**src/rtl/coin_input_conditioner.sv**
```systemverilog
// Coin button conditioner: 2-flop sync, per-channel debounce, rising-edge capture and a
// Q > D > N priority arbiter with post-pulse lockout. Define COIN_TALLY_EN to add the Tally port.
module coin_input_conditioner #(
  parameter int unsigned DEBOUNCE_CYCLES = 4,
  parameter int unsigned LOCKOUT_CYCLES  = 2
) (
  input  logic       ClkIn,
  input  logic       Reset,
  input  logic       BN,
  input  logic       BD,
  input  logic       BQ,
  output logic       N,
  output logic       D,
  output logic       Q,
`ifdef COIN_TALLY_EN
  output logic       Busy,
  output logic [7:0] Tally
`else
  output logic       Busy
`endif
);

  typedef enum logic [1:0] {IDLE, PULSE, LOCKOUT} state_t;

  localparam logic [3:0] DB_LAST   = 4'(DEBOUNCE_CYCLES - 1);
  localparam logic [3:0] LOCK_LAST = 4'(LOCKOUT_CYCLES - 1);

  // Channel index 0 = nickel, 1 = dime, 2 = quarter.
  logic [2:0] raw;
  logic [2:0] sync1, sync2;
  logic [2:0] level, level_next;
  logic [2:0] rise;
  logic [2:0] pending, pending_next;
  logic [3:0] db_cnt [3];
  logic [3:0] db_cnt_next [3];

  state_t     state, state_next;
  logic [2:0] grant;
  logic [2:0] outs, outs_next;
  logic [3:0] lock_cnt, lock_next;

  assign raw = {BQ, BD, BN};

  // NOTE: every variable written in an always_comb gets a default first, so no path leaves it unassigned and no latch is inferred.
  always_comb begin
    level_next = level;
    for (int ch = 0; ch < 3; ch++) begin
      db_cnt_next[ch] = '0;
      if (sync2[ch] != level[ch]) begin
        if (db_cnt[ch] == DB_LAST) begin
          level_next[ch] = sync2[ch];
        end else begin
          db_cnt_next[ch] = db_cnt[ch] + 4'd1;
        end
      end
    end
  end

  assign rise = level_next & ~level;

  always_comb begin
    state_next = state;
    grant      = '0;
    outs_next  = '0;
    lock_next  = lock_cnt;
    unique case (state)
      IDLE: begin
        if (|pending) begin
          if (pending[2])      grant = 3'b100;
          else if (pending[1]) grant = 3'b010;
          else                 grant = 3'b001;
          outs_next  = grant;
          state_next = PULSE;
        end
      end
      PULSE: begin
        if (LOCKOUT_CYCLES == 0) begin
          state_next = IDLE;
        end else begin
          state_next = LOCKOUT;
          lock_next  = LOCK_LAST;
        end
      end
      LOCKOUT: begin
        if (lock_cnt == 4'd0) state_next = IDLE;
        else                  lock_next  = lock_cnt - 4'd1;
      end
      default: state_next = IDLE;
    endcase
  end

  // A fresh press on a channel wins over the clear of that same channel's grant.
  assign pending_next = (pending & ~grant) | rise;

  // NOTE: sequential state uses non-blocking assignments so every flop samples pre-edge values.
  always_ff @(posedge ClkIn) begin
    if (!Reset) begin
      sync1    <= '0;
      sync2    <= '0;
      level    <= '0;
      pending  <= '0;
      state    <= IDLE;
      outs     <= '0;
      lock_cnt <= '0;
      // NOTE: this small counter array is reset element by element; it is flops, not a RAM.
      for (int ch = 0; ch < 3; ch++) db_cnt[ch] <= '0;
    end else begin
      sync1    <= raw;
      sync2    <= sync1;
      level    <= level_next;
      pending  <= pending_next;
      state    <= state_next;
      outs     <= outs_next;
      lock_cnt <= lock_next;
      for (int ch = 0; ch < 3; ch++) db_cnt[ch] <= db_cnt_next[ch];
    end
  end

  assign {Q, D, N} = outs;
  assign Busy      = (|pending) || (state != IDLE);

`ifdef COIN_TALLY_EN
  logic [7:0] coin_val;
  logic [8:0] tally_sum;

  always_comb begin
    coin_val = 8'd0;
    if (grant[2])      coin_val = 8'd25;
    else if (grant[1]) coin_val = 8'd10;
    else if (grant[0]) coin_val = 8'd5;
  end

  assign tally_sum = {1'b0, Tally} + {1'b0, coin_val};

  // Tally moves on the edge that launches the pulse, saturating at 255.
  always_ff @(posedge ClkIn) begin
    if (!Reset)            Tally <= '0;
    else if (tally_sum[8]) Tally <= 8'hFF;
    else                   Tally <= tally_sum[7:0];
  end
`endif

endmodule

```
**config.mk**
```make
export PLATFORM = ihp-sg13g2
export DESIGN_NAME = coin_input_conditioner
export DESIGN_NICKNAME = d
export VERILOG_FILES = /design/src/rtl/coin_input_conditioner.sv
export SDC_FILE = /design/constraint.sdc
export NUM_CORES = 1
export LEC_CHECK = 0
export BUFFER_PORTS_ARGS = -buffer_cell sg13g2_buf_1
export CORE_UTILIZATION = 40
export CTS_BUF_LIST = sg13g2_buf_8
export CTS_CLUSTER_SIZE = 4
export DETAILED_ROUTE_END_ITERATION = 16
export PLACE_DENSITY = 0.61
export SLEW_MARGIN = 20
export SYNTH_ARGS = -nofsm -noshare
export SYNTH_HDL_FRONTEND = slang
export SYNTH_SLANG_ARGS = --single-unit
```
**constraint.sdc**
```tcl
create_clock -name ClkIn -period 1.9 [get_ports ClkIn]
set_input_delay 0.38 -clock ClkIn [delete_from_list [all_inputs] [get_ports ClkIn]]
set_output_delay 0.38 -clock ClkIn [all_outputs]
set_load 0.005 [all_outputs]
```
# Word-level counts from Yosys, hierarchy flattened

Memory sizes are Yosys's and may differ from the RTL's.
Cells that the tools add are included.

Equal/unequal tests: 11
Bitwise logic cells: 8
Add/subtract/negate cells: 4
Multiplexer cells: 26
Reductions and logical operators: 8

Operators with widths:

| kind                | number |
|---|---|
| $mux 4              | 10 |
| $add 4x1->4 const B | 3 |
| $eq 4x2->1 const B  | 3 |
| $mux 3              | 3 |
| $mux 1              | 8 |
| $pmux 4 s2          | 1 |
| $and 3x3->3         | 2 |
| $mux 2              | 3 |
| $ne 2x2->1 const B  | 3 |
| $not 3->3           | 2 |
| $pmux 2 s3          | 1 |
| $logic_not 4->1     | 1 |
| $reduce_and 2->1    | 2 |
| $reduce_bool 2->1   | 2 |
| $sub 4x1->4 const B | 1 |
| $ne 1x1->1          | 3 |
| $or 1x1->1          | 3 |
| $or 3x3->3          | 1 |
| $reduce_or 3->1     | 1 |
| $eq 2x1->1 const B  | 1 |
| $eq 2x2->1 const B  | 1 |
| $logic_not 2->1     | 1 |
| $logic_or 1x1->1    | 1 |

Bits in writable memories: 12
Output and inout bits: 4
Memories kept: 1
Input port bits: 5
Register bits: 21

Memories:

| memory | depth | bits a word | read ports | clocked after memory_dff | write ports | line | RTL |
|---|---|---|---|---|---|---|---|
| db_cnt | 3     | 4           | 3          | 0                        | 3           | 34   | `logic [3:0] db_cnt [3];` |

# Depth between registers and ports, before layout

Gate-level depths: netlist (run 1).

Word-level depth: 7
Mapped depth: 4

# Worst setup path before layout (run 1)

Ideal clock, no wire load.

Path kind: reg-to-output
From: register state[1]
To: output Busy
Cell stages (with the launch flop): 4
Path slack: 0.944 ns
Arrival time: 0.576 ns
Data required time: 1.520 ns
Buffers on the path: 1
Path through: dfrbpq_1 buf_8 or4_1 nand2b_2

Cells in the longest elaborated chain, start to end: 2

RTL lines:

| item                     | line | RTL |
|---|---|---|
| start: declaration       | 37   | `state_t state, state_next;` |
| start signal: assignment | 112  | `state <= state_next;` |
| $reduce_bool 2->1        | 120  | `assign Busy = (\|pending) \|\| (state != IDLE);` |
| $logic_or 1x1->1         | 120  |  |
| end: declaration         | 19   | `output logic Busy` |

No other way between the ends.

# Worst setup path in the final report (run 1)

Same ends and word-level chain as after synthesis.

==> impl_metrics.toml, run 1 <==
[status]
outcome = "finished, final reports clean"

[logic_synthesis]
synthCells = 146
ys_top_cells_by_count = "dfrbpq_1 (33), a21oi_1 (14), inv_1 (11), nand2_1 (11), nor2_1 (10)"
synth.distinct_cells = 26
ys_ff_latch = 33
synth.most_common_cell = "dfrbpq_1"
syn_area_per_cell_um2 = 18.4
synth_area_leaders = "dfrbpq_1 (60%), a21oi_1 (4.7%), and2_1 (3.0%), nand2_1 (3.0%), nor2_1 (2.7%)"
yosysWarnings = 2
ys.flop_type = "dfrbpq_1"
synth_top_area_share_pct = 60.2
netlist_area_um2 = 2690
synth-seq-area-share_pct = 60.2
synth.largest_area_cell = "dfrbpq_1"

[detailed_routing]
drt_wl_total_mm = 3.60
wl_metal3_mm = 1.40
drc = 0
top_layer_used = "Metal4"
drt_iter0_drc = 54
metal2_length_mm = 2.11
vias = 1043
routed-wl-metal4_um = 83
first_pass_iters = 4
wl_per_cell_um = 17.7
routed_via_density = 5.14
antenna_left = 0

[final_layout]
multi_input_area_um2 = 963
diodes = 0
design_area_um2 = 3220
seqCellArea_um2 = 1620
drive_above_1_share_pct = 5.42
area_growth_pct = 19.8
nFillCells = 382
finalNetCount = 203

[die]
die_x_um = 117
rows = 21
dieArea_um2 = 13700
start_util_pct = 41.5
boundaryPins = 9
die_y_um = 117
coreArea_um2 = 6480
taps = 0

[sta]
tightest_slew_ns = 0.172
max_freq_mhz = 831
hold_viol_final = 0
slew_violations = 0
rsz0062_at_grt = "no"
finClkSkew_ns = 0.00141
post-route-period-util_pct = 63.3
slew_headroom_pct = 93.1
drv_fanout = 0
tns_ns = 0
layout_min_cycle_time_ns = 1.20
setup_viol_count_final = 0

[worst_setup_path]
crit_path_cell_trace = "or4_1 -> nand2b_2 -> buf_1"
start_kind = "flip-flop"
max_stage_delay_ns = 0.25
critPathTopFamily = "simple AND/OR/NAND/NOR gates"
cp_data_required_time_ns = 1.52
cp-end-kind = "output port"
cp_num_buf_inv = 1
crit_arrival_ns = 0.82
critPathMaxFanout = 6
critPathKind = "reg -> out"
worst_path_max_delay_cell = "or4_1"

[clocking]
cts_setup_buffers = 0
clk_pin_slew_ns = 0.03
clock_latency_ns = 0.17
cts_root_buf = "buf_8"
cts.sink_count = 33
cts_max_level = 3
ctsResizeCount = 0
ctsHoldBuffers = 0
max-clock-path-buffers = 2
cts_tree = "built"
cts_made_buffers = 9

[grt]
grt_pass1_vias = 1089
grt_max_degree = 9
grt_usage_pct = 4.00
grt_pass1_wl_mm = 6.04
grt-ovfl-total = 0
antenna_found_initial = 0

[pwr]
combPwrFrac_pct = 1.4
p_sw_mw = 0.222
seqPwrFrac_pct = 62.0
sw_frac_of_total_pct = 14.4
pwr_density_cell_nw_per_um2 = 477
power_leakage_nw = 215
intPower_mw = 1.31
irDropWorstVdd_mv = 6.66
clockPowerShare_pct = 36.6

[placement]
gp_congestion = 0.455
dp_hpwl_mm = 2.60
portBuffers = 8
dpl_cell_area_um2 = 2970

[job]
cap_violations = 0

[hold_path]
worstHoldPathType = "reg -> reg"
state kept, by name, indices dropped and copies added (netlist names):
register	flops
sync2	3
outs	3
lock_cnt	4
level	3
state	2
sync1	3
pending	3
db_cnt	12
power groups by stage:
stage               clock network (mW)  registers (mW)  logic, mW
CTS                              0.577           0.952     0.0210
finish                           0.561           0.952     0.0218
global placement                     0           0.959     0.0204
detailed placement                   0           0.960     0.0210
floorplan                            0           0.959     0.0159
global route                     0.604           0.952     0.0257
path summary, 6_finish.rpt:
kind                            startpoint  endpoint  slack (ns)  cells after the start
worst max-delay path              state[1]      Busy        0.70                      3
worst min-delay path              sync1[0]  sync2[0]        0.26                      1
worst max register to register    state[0]   outs[1]        1.10                      4
worst min register to register    sync1[0]  sync2[0]        0.26                      1
per-layer routing:
metal,up-vias,GRT usage (%)
Metal3,15,5.67
Metal5,-,0
Metal2,440,10.9
Metal1,588,-
Metal4,0,0.139
metrics by stage:
step / utilization (%) / power (mW) / instances / hold slack [ns] / setup slack (ns)
finish: 49.7 / 1.53 / 203 / 0.260 / 0.697
global route: 49.7 / 1.58 / 203 / 0.269 / 0.646
CTS: 49.7 / 1.55 / 203 / 0.262 / 0.686
detailed placement: 45.8 / 0.981 / 187 / 0.255 / 0.800
global placement: 45.8 / 0.980 / 187 / 0.253 / 0.831
floorplan: - / 0.975 / 178 / 0.249 / 0.944
final cells by class:
class                           instances  share of cell area, %
Clock buffer                            9                   6.60
Clock inverter                          7                   1.18
Inverter                               11                   1.86
Multi-Input combinational cell         98                   29.9
Sequential cell                        33                   50.3
Tie cell                               33                   7.45
Timing Repair Buffer                   12                   2.71
worst reg2reg max path, stage delays in order (launching register included):
cell	delay [ns]
dfrbpq_1	0.17
buf_1	0.13
nor2_1	0.15
nand2_1	0.11
nor3_1	0.10
kinds of logic (layout without fill, tap and decap cells):
group	count (synthesis)	after routing	share of synthesized area, %
compound gates	22	22	7.70
buf+inv	14	39	3.65
xor+xnor	8	8	4.32
simple gates	68	68	23.9
flops	33	33	60.2
other cells	1	33	0.270
placed cells by master, fill, tap and decap left out, types with 6 or more instances in the layout:
| cell type | n |
|---|---|
| dfrbpq_1 | 33 |
| tiehi | 33 |
| inv_1 | 18 |
| a21oi_1 | 14 |
| buf_1 | 12 |
| nand2_1 | 11 |
| nor2_1 | 10 |
| and2_1 | 9 |
| buf_8 | 9 |
| or2_1 | 6 |
No activity file was read; power rests on OpenSTA's default activity.
==> run 2: changes to the inputs <==
--- a/config.mk
+++ b/config.mk
@@ -10,7 +10,7 @@
 export CTS_BUF_LIST = sg13g2_buf_8
 export CTS_CLUSTER_SIZE = 4
 export DETAILED_ROUTE_END_ITERATION = 16
-export PLACE_DENSITY = 0.61
+export PLACE_DENSITY = 0.63
 export SLEW_MARGIN = 20
 export SYNTH_ARGS = -nofsm -noshare
 export SYNTH_HDL_FRONTEND = slang
==> constraint.sdc (replaced) <==
create_clock -name ClkIn -period 1 [get_ports ClkIn]
set_input_delay 0.2 -clock ClkIn [delete_from_list [all_inputs] [get_ports ClkIn]]
set_output_delay 0.2 -clock ClkIn [all_outputs]
set_load 0.005 [all_outputs]
==> run 2 against run 1 <==
Compared with the run above:
- power rose by 90%
- clock power up 91%
- first-iteration DRC count down 54%
- critical endpoint unchanged
- largest power group unchanged
- highest routed layer unchanged
==> impl_metrics.toml, run 2 (same netlist as run 1, synthesis figures left out) <==
[worst_setup_path]
timing.rr.end = "lock_cnt[1]"
critPathTopFamily = "simple AND/OR/NAND/NOR gates"
cp_data_required_time_ns = 0.80
cp_num_buf_inv = 1
cp-end-kind = "output port"
rrSetupSlack_ns = 0.13
max_stage_delay_ns = 0.21
critPathKind = "reg -> out"
r2r-start = "state[1]"
start_kind = "flip-flop"
worst_path_max_delay_cell = "or4_1"
crit_arrival_ns = 0.76
critPathMaxFanout = 3
crit_path_cell_trace = "or4_1 -> nand2b_2 -> buf_1"
r2r_cells = 5

[clocking]
cts_max_level = 3
cts_tree = "built"
max-clock-path-buffers = 2
cts.sink_count = 33
ctsHoldBuffers = 0
cts_root_buf = "buf_8"
cts_made_buffers = 9
clock_latency_ns = 0.17
clk_pin_slew_ns = 0.03

[sta]
hold_viol_final = 0
tightest_slew_ns = 0.172
slew_violations = 0
finClkSkew_ns = 0.00139
tns_ns = 0
max_freq_mhz = 1040
setup_viol_count_final = 0
layout_min_cycle_time_ns = 0.963
slew_headroom_pct = 93.1
drv_fanout = 0
post-route-period-util_pct = 96.3

[detailed_routing]
wl_metal3_mm = 1.48
drt_wl_total_mm = 3.79
routed-wl-metal4_um = 50
drt_iter0_drc = 25
drc = 0
vias = 1110
first_pass_iters = 4
routed_via_density = 5.24
antenna_left = 0
wl_per_cell_um = 17.9
metal2_length_mm = 2.26
top_layer_used = "Metal4"

[final_layout]
diodes = 0
reg_top3 = "db_cnt x12, lock_cnt x4"
design_area_um2 = 3290
final_core_util_pct = 50.7
layout_commonest_cell = "tiehi"
finalNetCount = 212
layout_common_cells = "tiehi (33), dfrbpq_1 (32), buf_1 (20)"
area_growth_pct = 22.4
drive_above_1_share_pct = 6.13
nFillCells = 365
largest_reg_flops = 12
regMostFlops = "db_cnt"
instances_no_fill = 212

[die]
coreArea_um2 = 6480
rows = 21
taps = 0
dieArea_um2 = 13700
start_util_pct = 41.5
die_y_um = 117
boundaryPins = 9
die_x_um = 117

[hold_path]
min_path_cells = 2
worstHoldPathType = "in -> reg"
hold_start = "BD"
min_to = "sync1[1]"

[pwr]
combPwrFrac_pct = 1.5
sw_frac_of_total_pct = 14.6
pwr_density_cell_nw_per_um2 = 890
intPower_mw = 2.50
irDropWorstVdd_mv = 6.16
seqPwrFrac_pct = 61.9
power_leakage_nw = 213
p_sw_mw = 0.426
clockPowerShare_pct = 36.6

[job]
cap_violations = 0

[placement]
portBuffers = 8
place_inst = 190
gp_congestion = 0.467
dpl_cell_area_um2 = 2990
dp_hpwl_mm = 2.67

[grt]
grt_usage_pct = 4.41
grt_pass1_vias = 1101
antenna_found_initial = 0
grt_pass1_wl_mm = 6.39
grt_max_degree = 9
grt-ovfl-total = 0

[status]
outcome = "finished, final reports clean"
[run 2: changes by cell type in the layout (fill, tap and decap cells not counted)]
cell | previous run | this run
dfrbpq_2 | 0 | 1
buf_1 | 12 | 20
buf_2 | 0 | 1
dfrbpq_1 | 33 | 32
[run 2: power by group through the flow]
| stage | clock network (mW) | logic [mW] | registers [mW] |
|---|---|---|---|
| CTS | 1.09 | 0.0436 | 1.81 |
| floorplan | 0 | 0.0302 | 1.82 |
| global placement | 0 | 0.0421 | 1.82 |
| global route | 1.16 | 0.0526 | 1.81 |
| finish | 1.07 | 0.0450 | 1.81 |
| detailed placement | 0 | 0.0430 | 1.82 |
[run 2: area by class of cell]
type | instances | area [um2] | area share (%)
Inverter | 11 | 59.9 | 1.82
Multi-Input combinational cell | 98 | 963 | 29.3
Tie cell | 33 | 240 | 7.29
Clock inverter | 7 | 38.1 | 1.16
Sequential cell | 33 | 1620 | 49.3
Timing Repair Buffer | 21 | 154 | 4.69
Clock buffer | 9 | 212 | 6.46
[run 2: worst max path at each step]
stage,start,cells past startpoint,slack [ns],to
4_1_cts,state[1],3,0.01,Busy
3_5_place_dp,state[1],3,0.15,Busy
2_1_floorplan,state[1],3,0.22,Busy
3_3_place_gp,state[1],3,0.16,Busy
5_1_grt,state[0],3,-0.007,Busy
6_report,pending[1],3,0.04,Busy
[run 2: through the flow]
stage	hold slack [ns]	setup WS, ns	total power [mW]
after floorplan	0.249	0.224	1.85
after global placement	0.253	0.162	1.86
after detailed placement	0.258	0.146	1.87
after CTS	0.169	0.0132	2.94
after global routing	0.173	-0.00667	3.02
final	0.176	0.0374	2.92
[run 2: timing repair]
action	in CTS	in global routing
pin swaps	1	1
setup endpoints to repair	1	1
setup buffers	1	5
endpoints found under the hold margin	0	0
resized for setup	1	0
[run 2: worst register-to-register path: stages (launching register included)]
cell and delay (ns):
dfrbpq_2 0.20, buf_1 0.08, buf_1 0.11, nor2b_1 0.16
nand3b_1 0.11, a21oi_1 0.08
[run 2: metal layers]
layer / up-vias / global-route usage (%)
Metal5: - / 0
Metal4: 0 / 0
Metal3: 16 / 6.17
Metal2: 479 / 12.3
Metal1: 615 / -
